## config.mk

```make
export PLATFORM = ihp-sg13g2
export DESIGN_NAME = decode_regfile_stage
export DESIGN_NICKNAME = d
export VERILOG_FILES = /design/src/rtl/alu_pkg.sv /design/src/rtl/regfile.sv /design/src/rtl/decode_regfile_stage.sv
export SDC_FILE = /design/constraint.sdc
export NUM_CORES = 2
export LEC_CHECK = 0
export ABC_AREA = 1
export BUFFER_PORTS_ARGS = -buffer_cell sg13g2_buf_2
export CORE_MARGIN = 20
export CORE_UTILIZATION = 55
export DETAILED_ROUTE_END_ITERATION = 16
export HOLD_SLACK_MARGIN = 0.02
export PLACE_DENSITY_LB_ADDON = 0.25
export SYNTH_ARGS = -nofsm -noshare
export SYNTH_HDL_FRONTEND = slang
export SYNTH_SLANG_ARGS = --single-unit
```

## constraint.sdc

```tcl
create_clock -name clk -period 1.85 [get_ports clk]
set_clock_uncertainty 0.1 [all_clocks]
set_input_delay 0.37 -clock clk [delete_from_list [all_inputs] [get_ports clk]]
set_output_delay 0.37 -clock clk [all_outputs]
set_load 0.01 [all_outputs]
```

## src/rtl/alu_pkg.sv

```systemverilog
// Shared decode definitions for the RV32IM front end.
//   alu_op_e  : 4-bit ALU operation code seen by the execute stage
//   OP_*      : major opcodes this stage decodes
//   F7_*      : funct7 values that select operation variants
package alu_pkg;

   typedef enum logic [3:0] {
      ALU_AND   = 4'b0000,
      ALU_OR    = 4'b0001,
      ALU_XOR   = 4'b0010,
      ALU_ADD   = 4'b0011,
      ALU_SUB   = 4'b0100,
      ALU_MUL   = 4'b0101,
      ALU_MULH  = 4'b0110,
      ALU_MULHU = 4'b0111,
      ALU_SLL   = 4'b1000,
      ALU_SRL   = 4'b1001,
      ALU_SRA   = 4'b1010,
      ALU_SLT   = 4'b1100,
      ALU_SLTU  = 4'b1101
   } alu_op_e;

   localparam logic [6:0] OP_REG = 7'b0110011;
   localparam logic [6:0] OP_IMM = 7'b0010011;
   localparam logic [6:0] OP_LUI = 7'b0110111;

   localparam logic [6:0] F7_BASE   = 7'b0000000;
   localparam logic [6:0] F7_ALT    = 7'b0100000;
   localparam logic [6:0] F7_MULDIV = 7'b0000001;

endpackage

```

## src/rtl/regfile.sv

```systemverilog
// Architectural register file.
//   clk, rst          : clock, synchronous active-high reset (clears all registers)
//   rs1_addr/rs1_data : combinational read port 1
//   rs2_addr/rs2_data : combinational read port 2
//   we, waddr, wdata  : synchronous write port from writeback
// x0 reads as zero and ignores writes. A write in flight is forwarded to
// a read of the same register in the same cycle.
module regfile #(
   parameter int NREGS = 32,
   parameter int XLEN  = 32,
   parameter int AW    = $clog2(NREGS)
) (
   input  logic            clk,
   input  logic            rst,
   input  logic [AW-1:0]   rs1_addr,
   output logic [XLEN-1:0] rs1_data,
   input  logic [AW-1:0]   rs2_addr,
   output logic [XLEN-1:0] rs2_data,
   input  logic            we,
   input  logic [AW-1:0]   waddr,
   input  logic [XLEN-1:0] wdata
);

   logic [XLEN-1:0] regs_q [NREGS];
   logic            wr_en;

   assign wr_en = we && (waddr != '0);

   always_ff @(posedge clk) begin
      if (rst) begin
         for (int i = 0; i < NREGS; i++) regs_q[i] <= '0;
      end else if (wr_en) begin
         regs_q[waddr] <= wdata;
      end
   end

   always_comb begin
      rs1_data = regs_q[rs1_addr];
      if (rs1_addr == '0)                     rs1_data = '0;
      else if (wr_en && (waddr == rs1_addr))  rs1_data = wdata;
   end

   always_comb begin
      rs2_data = regs_q[rs2_addr];
      if (rs2_addr == '0)                     rs2_data = '0;
      else if (wr_en && (waddr == rs2_addr))  rs2_data = wdata;
   end

endmodule

```

## src/rtl/decode_regfile_stage.sv

```systemverilog
// Decode / register-read stage feeding the ALU of the 3-stage RV32IM core.
//   clk, rst               : clock, synchronous active-high reset
//   instr, instr_valid     : instruction word and its qualifier
//   stall, flush           : hold EX registers / load a bubble (flush wins)
//   wb_we, wb_rd, wb_data  : register write port from writeback
//   ex_a, ex_b, ex_op      : registered ALU operands and operation
//   ex_rd, ex_we           : registered destination and write enable
//   ex_illegal             : registered undecodable-instruction flag
// Decode and register read are combinational; ex_* appear one cycle later.
module decode_regfile_stage
   import alu_pkg::*;
#(
   parameter int NREGS = 32,
   parameter int XLEN  = 32
) (
   input  logic                     clk,
   input  logic                     rst,
   input  logic [31:0]              instr,
   input  logic                     instr_valid,
   input  logic                     stall,
   input  logic                     flush,
   input  logic                     wb_we,
   input  logic [$clog2(NREGS)-1:0] wb_rd,
   input  logic [XLEN-1:0]          wb_data,
   output logic [XLEN-1:0]          ex_a,
   output logic [XLEN-1:0]          ex_b,
   output logic [3:0]               ex_op,
   output logic [4:0]               ex_rd,
   output logic                     ex_we,
   output logic                     ex_illegal
);

   logic [6:0]      opcode, funct7;
   logic [2:0]      funct3;
   logic [XLEN-1:0] rs1_data, rs2_data;
   logic [XLEN-1:0] imm_i, imm_sh, imm_u;

   logic            dec_ok;
   alu_op_e         dec_op;
   logic [XLEN-1:0] dec_a, dec_b;

   logic [XLEN-1:0] ex_a_q, ex_a_d, ex_b_q, ex_b_d;
   alu_op_e         ex_op_q, ex_op_d;
   logic [4:0]      ex_rd_q, ex_rd_d;
   logic            ex_we_q, ex_we_d, ex_ill_q, ex_ill_d;

   assign opcode = instr[6:0];
   assign funct3 = instr[14:12];
   assign funct7 = instr[31:25];

   assign imm_i  = {{(XLEN-12){instr[31]}}, instr[31:20]};
   assign imm_sh = {{(XLEN-5){1'b0}}, instr[24:20]};
   assign imm_u  = XLEN'({instr[31:12], 12'b0});

   regfile #(.NREGS(NREGS), .XLEN(XLEN)) u_regfile (
      .clk      (clk),
      .rst      (rst),
      .rs1_addr (instr[19:15]),
      .rs1_data (rs1_data),
      .rs2_addr (instr[24:20]),
      .rs2_data (rs2_data),
      .we       (wb_we),
      .waddr    (wb_rd),
      .wdata    (wb_data)
   );

   always_comb begin
      dec_ok = 1'b0;
      dec_op = ALU_AND;
      dec_a  = rs1_data;
      dec_b  = rs2_data;
      unique case (opcode)
         OP_REG: begin
            unique case (funct7)
               F7_BASE: begin
                  dec_ok = 1'b1;
                  unique case (funct3)
                     3'b000:  dec_op = ALU_ADD;
                     3'b001:  dec_op = ALU_SLL;
                     3'b010:  dec_op = ALU_SLT;
                     3'b011:  dec_op = ALU_SLTU;
                     3'b100:  dec_op = ALU_XOR;
                     3'b101:  dec_op = ALU_SRL;
                     3'b110:  dec_op = ALU_OR;
                     default: dec_op = ALU_AND;
                  endcase
               end
               F7_ALT: begin
                  if (funct3 == 3'b000) begin dec_ok = 1'b1; dec_op = ALU_SUB; end
                  if (funct3 == 3'b101) begin dec_ok = 1'b1; dec_op = ALU_SRA; end
               end
               F7_MULDIV: begin
                  if (funct3 == 3'b000) begin dec_ok = 1'b1; dec_op = ALU_MUL;   end
                  if (funct3 == 3'b001) begin dec_ok = 1'b1; dec_op = ALU_MULH;  end
                  if (funct3 == 3'b011) begin dec_ok = 1'b1; dec_op = ALU_MULHU; end
               end
               default: dec_ok = 1'b0;
            endcase
         end
         OP_IMM: begin
            dec_b  = imm_i;
            dec_ok = 1'b1;
            unique case (funct3)
               3'b000:  dec_op = ALU_ADD;
               3'b010:  dec_op = ALU_SLT;
               3'b011:  dec_op = ALU_SLTU;
               3'b100:  dec_op = ALU_XOR;
               3'b110:  dec_op = ALU_OR;
               3'b111:  dec_op = ALU_AND;
               3'b001: begin
                  dec_b  = imm_sh;
                  dec_op = ALU_SLL;
                  dec_ok = (funct7 == F7_BASE);
               end
               default: begin
                  dec_b  = imm_sh;
                  dec_op = (funct7 == F7_ALT) ? ALU_SRA : ALU_SRL;
                  dec_ok = (funct7 == F7_BASE) || (funct7 == F7_ALT);
               end
            endcase
         end
         OP_LUI: begin
            dec_ok = 1'b1;
            dec_op = ALU_ADD;
            dec_a  = '0;
            dec_b  = imm_u;
         end
         default: dec_ok = 1'b0;
      endcase
   end

   // Priority: flush > stall > bubble > decoded instruction.
   always_comb begin
      ex_a_d   = ex_a_q;
      ex_b_d   = ex_b_q;
      ex_op_d  = ex_op_q;
      ex_rd_d  = ex_rd_q;
      ex_we_d  = ex_we_q;
      ex_ill_d = ex_ill_q;
      if (flush || (!stall && !instr_valid)) begin
         ex_a_d   = '0;
         ex_b_d   = '0;
         ex_op_d  = ALU_AND;
         ex_rd_d  = '0;
         ex_we_d  = 1'b0;
         ex_ill_d = 1'b0;
      end else if (!stall) begin
         ex_a_d   = dec_ok ? dec_a : '0;
         ex_b_d   = dec_ok ? dec_b : '0;
         ex_op_d  = dec_ok ? dec_op : ALU_AND;
         ex_rd_d  = dec_ok ? instr[11:7] : 5'd0;
         ex_we_d  = dec_ok;
         ex_ill_d = !dec_ok;
      end
   end

   always_ff @(posedge clk) begin
      if (rst) begin
         ex_a_q   <= '0;
         ex_b_q   <= '0;
         ex_op_q  <= ALU_AND;
         ex_rd_q  <= '0;
         ex_we_q  <= 1'b0;
         ex_ill_q <= 1'b0;
      end else begin
         ex_a_q   <= ex_a_d;
         ex_b_q   <= ex_b_d;
         ex_op_q  <= ex_op_d;
         ex_rd_q  <= ex_rd_d;
         ex_we_q  <= ex_we_d;
         ex_ill_q <= ex_ill_d;
      end
   end

   assign ex_a       = ex_a_q;
   assign ex_b       = ex_b_q;
   assign ex_op      = ex_op_q;
   assign ex_rd      = ex_rd_q;
   assign ex_we      = ex_we_q;
   assign ex_illegal = ex_ill_q;

endmodule

```

==> Implementation_results.wiki <==
{| class="wikitable"
! Metric !! Value
|-
| Unrepaired setup endpoints after global routing || true
|-
| Critical path data required time || 2.03 ns
|-
| Count of fill cells added during filler insertion || 10503
|-
| Sequential Power Share || 52.7%
|-
| Via count of the first global-routing pass || 65499
|-
| Area of the core || 0.215 mm2
|-
| Die extent in x || 507 um
|-
| Worst slew margin relative to its limit || 78.1%
|-
| Pwr/cell area || 404 mW/mm2
|-
| Cell types occupying the most area after synthesis || dfrbpq_1, nand2_1, o21ai_1, a21oi_1, inv_1
|-
| Worst-margin pin slew || 0.548 ns
|-
| Cell Area, Placed || 0.139 mm2
|-
| Top_reg_cell synth || dfrbpq_1
|-
| Yosys warns || 1
|-
| Clock transition at the registers of the reported paths || 0.02 ns
|-
| Net Switching || 11400 uW
|-
| Status || finished with violations
|-
| Routed WL per cell || 34.7 um
|-
| Initial Util || 55.7%
|-
| Highest Clock Rate || 518 MHz
|-
| Worst-path maximum fanout || 6
|-
| Final GP Congestion || 0.624
|-
| Vert. Die Dim || 507 um
|-
| Pins over their fanout limit || 1
|-
| Avg Cell Area, Syn || 13.6 um2
|-
| Area overhead of the layout relative to synthesis || 23.3%
|-
| Number of standard cells in the layout, taps in and fillers out || 11068
|-
| Number of nets in the final layout || 11138
|-
| Antenna violations before repair || 1
|-
| DRT iter0 DRCs || 7562
|-
| Reg area || 0.0523 mm2
|-
| Num rows || 122
|-
| Total of max-cap violations || 0
|-
| Largest net degree at the start of global routing || 17
|-
| H-tree depth reported by CTS || 5
|-
| Switching part of the total power || 19.0%
|-
| Number of endpoints with negative hold slack in the final report || 0
|-
| Arrival time at the worst endpoint || 2.12 ns
|-
| Worst hold slack || 0.134 ns
|-
| Clock power share || 37.8%
|-
| Number of routed nets with antenna violations || 0
|-
| First-pass GRT wire length || 541 mm
|-
| Final worst path period share || 104%
|-
| Final setup vio count || 144
|-
| Number of clock sinks || 1067
|-
| Top-area cell type share of the netlist area || 43.6%
|-
| Vias per cell || 6.45
|-
| Inserted tap cell count || 0
|-
| Final worst slack || -0.0812 ns
|-
| Leading cell type in the layout, fill and taps excluded || nand2_1
|-
| Cell-internal power || 48400 uW
|-
| Post-synthesis cell type with the largest combined area || dfrbpq_1
|-
| Kind of end point of the critical path || flop
|-
| Final total negative setup slack || -3.67 ns
|-
| Number of synthesized register bits || 1067
|-
| Ant. Diodes || 0
|-
| Startpoint kind of the worst setup timing path || primary input
|-
| Synthesized area || 0.120 mm2
|-
| Static leakage || 5.25 uW
|-
| Number of pins exceeding their max-slew limit in the final report || 0
|-
| Max IR drop VDD || 42500 uV
|-
| Area used by multi-input combinational logic || 0.0488 mm2
|-
| Detailed-router iteration count before antenna repair || 5
|-
| Full die area || 0.257 mm2
|-
| Maximum buffer depth of the clock tree || 4
|-
| Combined global-route utilization of all metal layers || 18.6%
|-
| Drt total wl || 384 mm
|-
| Final standard cell area without fillers || 0.148 mm2
|-
| Critical path class || primary input to flop
|-
| Clock root cell || buf_16
|-
| Combinational group share of total power || 9.5%
|-
| Clock tree from TritonCTS || built
|-
| Failing checks || max-fanout violations, negative setup slack
|-
| Post-synthesis sequential area ratio || 43.6%
|-
| Share of layout cells above drive strength 1 || 13.1%
|-
| Final routed DRC violation total || 0
|-
| Cts bufs inserted || 183
|-
| Total gr overflow || 0
|-
| Type of the worst min-delay path || primary input to flop
|-
| Later-pin clock latency in the skew report || 0.42 ns
|-
| Cells after DPL || 10863
|-
| Shortest period the worst path allows || 1.93 ns
|-
| Most used cells in the layout excluding fill and tap cells || nand2_1, o21ai_1, dfrbpq_1, tiehi, inv_1
|-
| Finished Core Util || 68.7%
|-
| Overall via count from detail_route || 71436
|-
| Port Buf Inserts || 149
|-
| Synth cell types || 34
|-
| Number of cells produced by synthesis || 8787
|-
| I/O pin count || 150
|-
| Hpwl dp || 304 mm
|}
logic make-up (layout without fill, tap and decap cells):
logic type	Yosys count	count (layout)	synth area share, %
simple gates	3061	3061	19.4
compound gates	2732	2732	21.1
buf+inv	1916	3131	15.8
xor+xnor	10	10	0.121
flops	1067	1067	43.6
other cells	1	1067	0.00605
through the flow:
stage                     setup WS (ns)  power [uW]
after global routing            -0.0283       60800
after CTS                       0.00753       59300
final                           -0.0812       59800
after global placement           -0.542       37100
after floorplan                   0.262       34700
after detailed placement         -0.814       37100
synthesized netlist by cell type (7+ instances only):
library cell / n
dfrbpq_1: 1067
buf_1: 171
and2_1: 8
nand3_1: 290
inv_4: 11
buf_8: 107
nor2_2: 14
nand3b_1: 18
nand2_1: 2273
nand4_1: 19
o21ai_1: 1643
a21oi_1: 808
inv_1: 1052
nor2b_1: 21
buf_2: 241
a22oi_1: 259
nand2b_1: 10
buf_16: 78
a21o_1: 21
inv_2: 12
buf_4: 243
nor2_1: 349
nor3_1: 38
nand2_2: 7
worst max-delay path, cell delays in order:
cell and delay [ns]:
buf_2 0.11, buf_1 0.13, inv_2 0.04, nand2_1 0.04
o21ai_1 0.10, buf_1 0.10, buf_1 0.07, nor2_2 0.11
nand3_1 0.22, buf_2 0.20, o21ai_1 0.22, buf_4 0.21
buf_8 0.12, o21ai_1 0.06
sequential cells by signal (all words and copies together), names as in the netlist:
name and count:
ex_we 1, ex_illegal 1, u_regfile.regs_q 992, ex_op 4, ex_a 32, ex_b 32, ex_rd 5
path summary, 6_finish.rpt:
check / cells past startpoint / to / from / slack (ns)
setup / recovery: 14 / u_regfile.regs_q[21][23] / wb_rd[1] / -0.08
setup reg to reg: 16 / ex_b[29] / u_regfile.regs_q[26][29] / 0.17
hold reg to reg: 2 / ex_b[1] / ex_b[1] / 0.20
hold / removal: 3 / u_regfile.regs_q[8][23] / wb_data[23] / 0.13
layer usage:
layer / track usage (%) / wire length (um) / up-vias
Metal3: 28.6 / 162000 / 5692
Metal1: - / - / 32749
Metal4: 4.66 / 55900 / 220
Metal5: 0.183 / 2450 / -
Metal2: 42.6 / 163000 / 32775
power by group through the flow:
stage	Sequential [uW]	Combinational, uW	Clock [uW]
floorplan	31800	2950	0
global placement	31800	5300	0
detailed placement	31800	5360	0
CTS	31500	5410	22400
global route	31500	5970	23300
finish	31500	5650	22600
layout make-up:
cell class | instances | share of cell area (%)
Clock buffer | 190 | 5.83
Inverter | 1076 | 4.02
Multi-Input combinational cell | 5803 | 33.0
Sequential cell | 1067 | 35.3
Tie cell | 1067 | 5.24
Timing Repair Buffer | 1865 | 16.6
repair_timing:
action                                  CTS  global route
setup buffers                             0             4
hold buffers                             11             0
gates resized for setup                   7            32
gates cloned                              0             0
endpoints found under the hold margin    25             0
pin swaps                                 0             7
endpoints found under the setup margin   10            34
No activity file was read; power rests on OpenSTA's default activity.
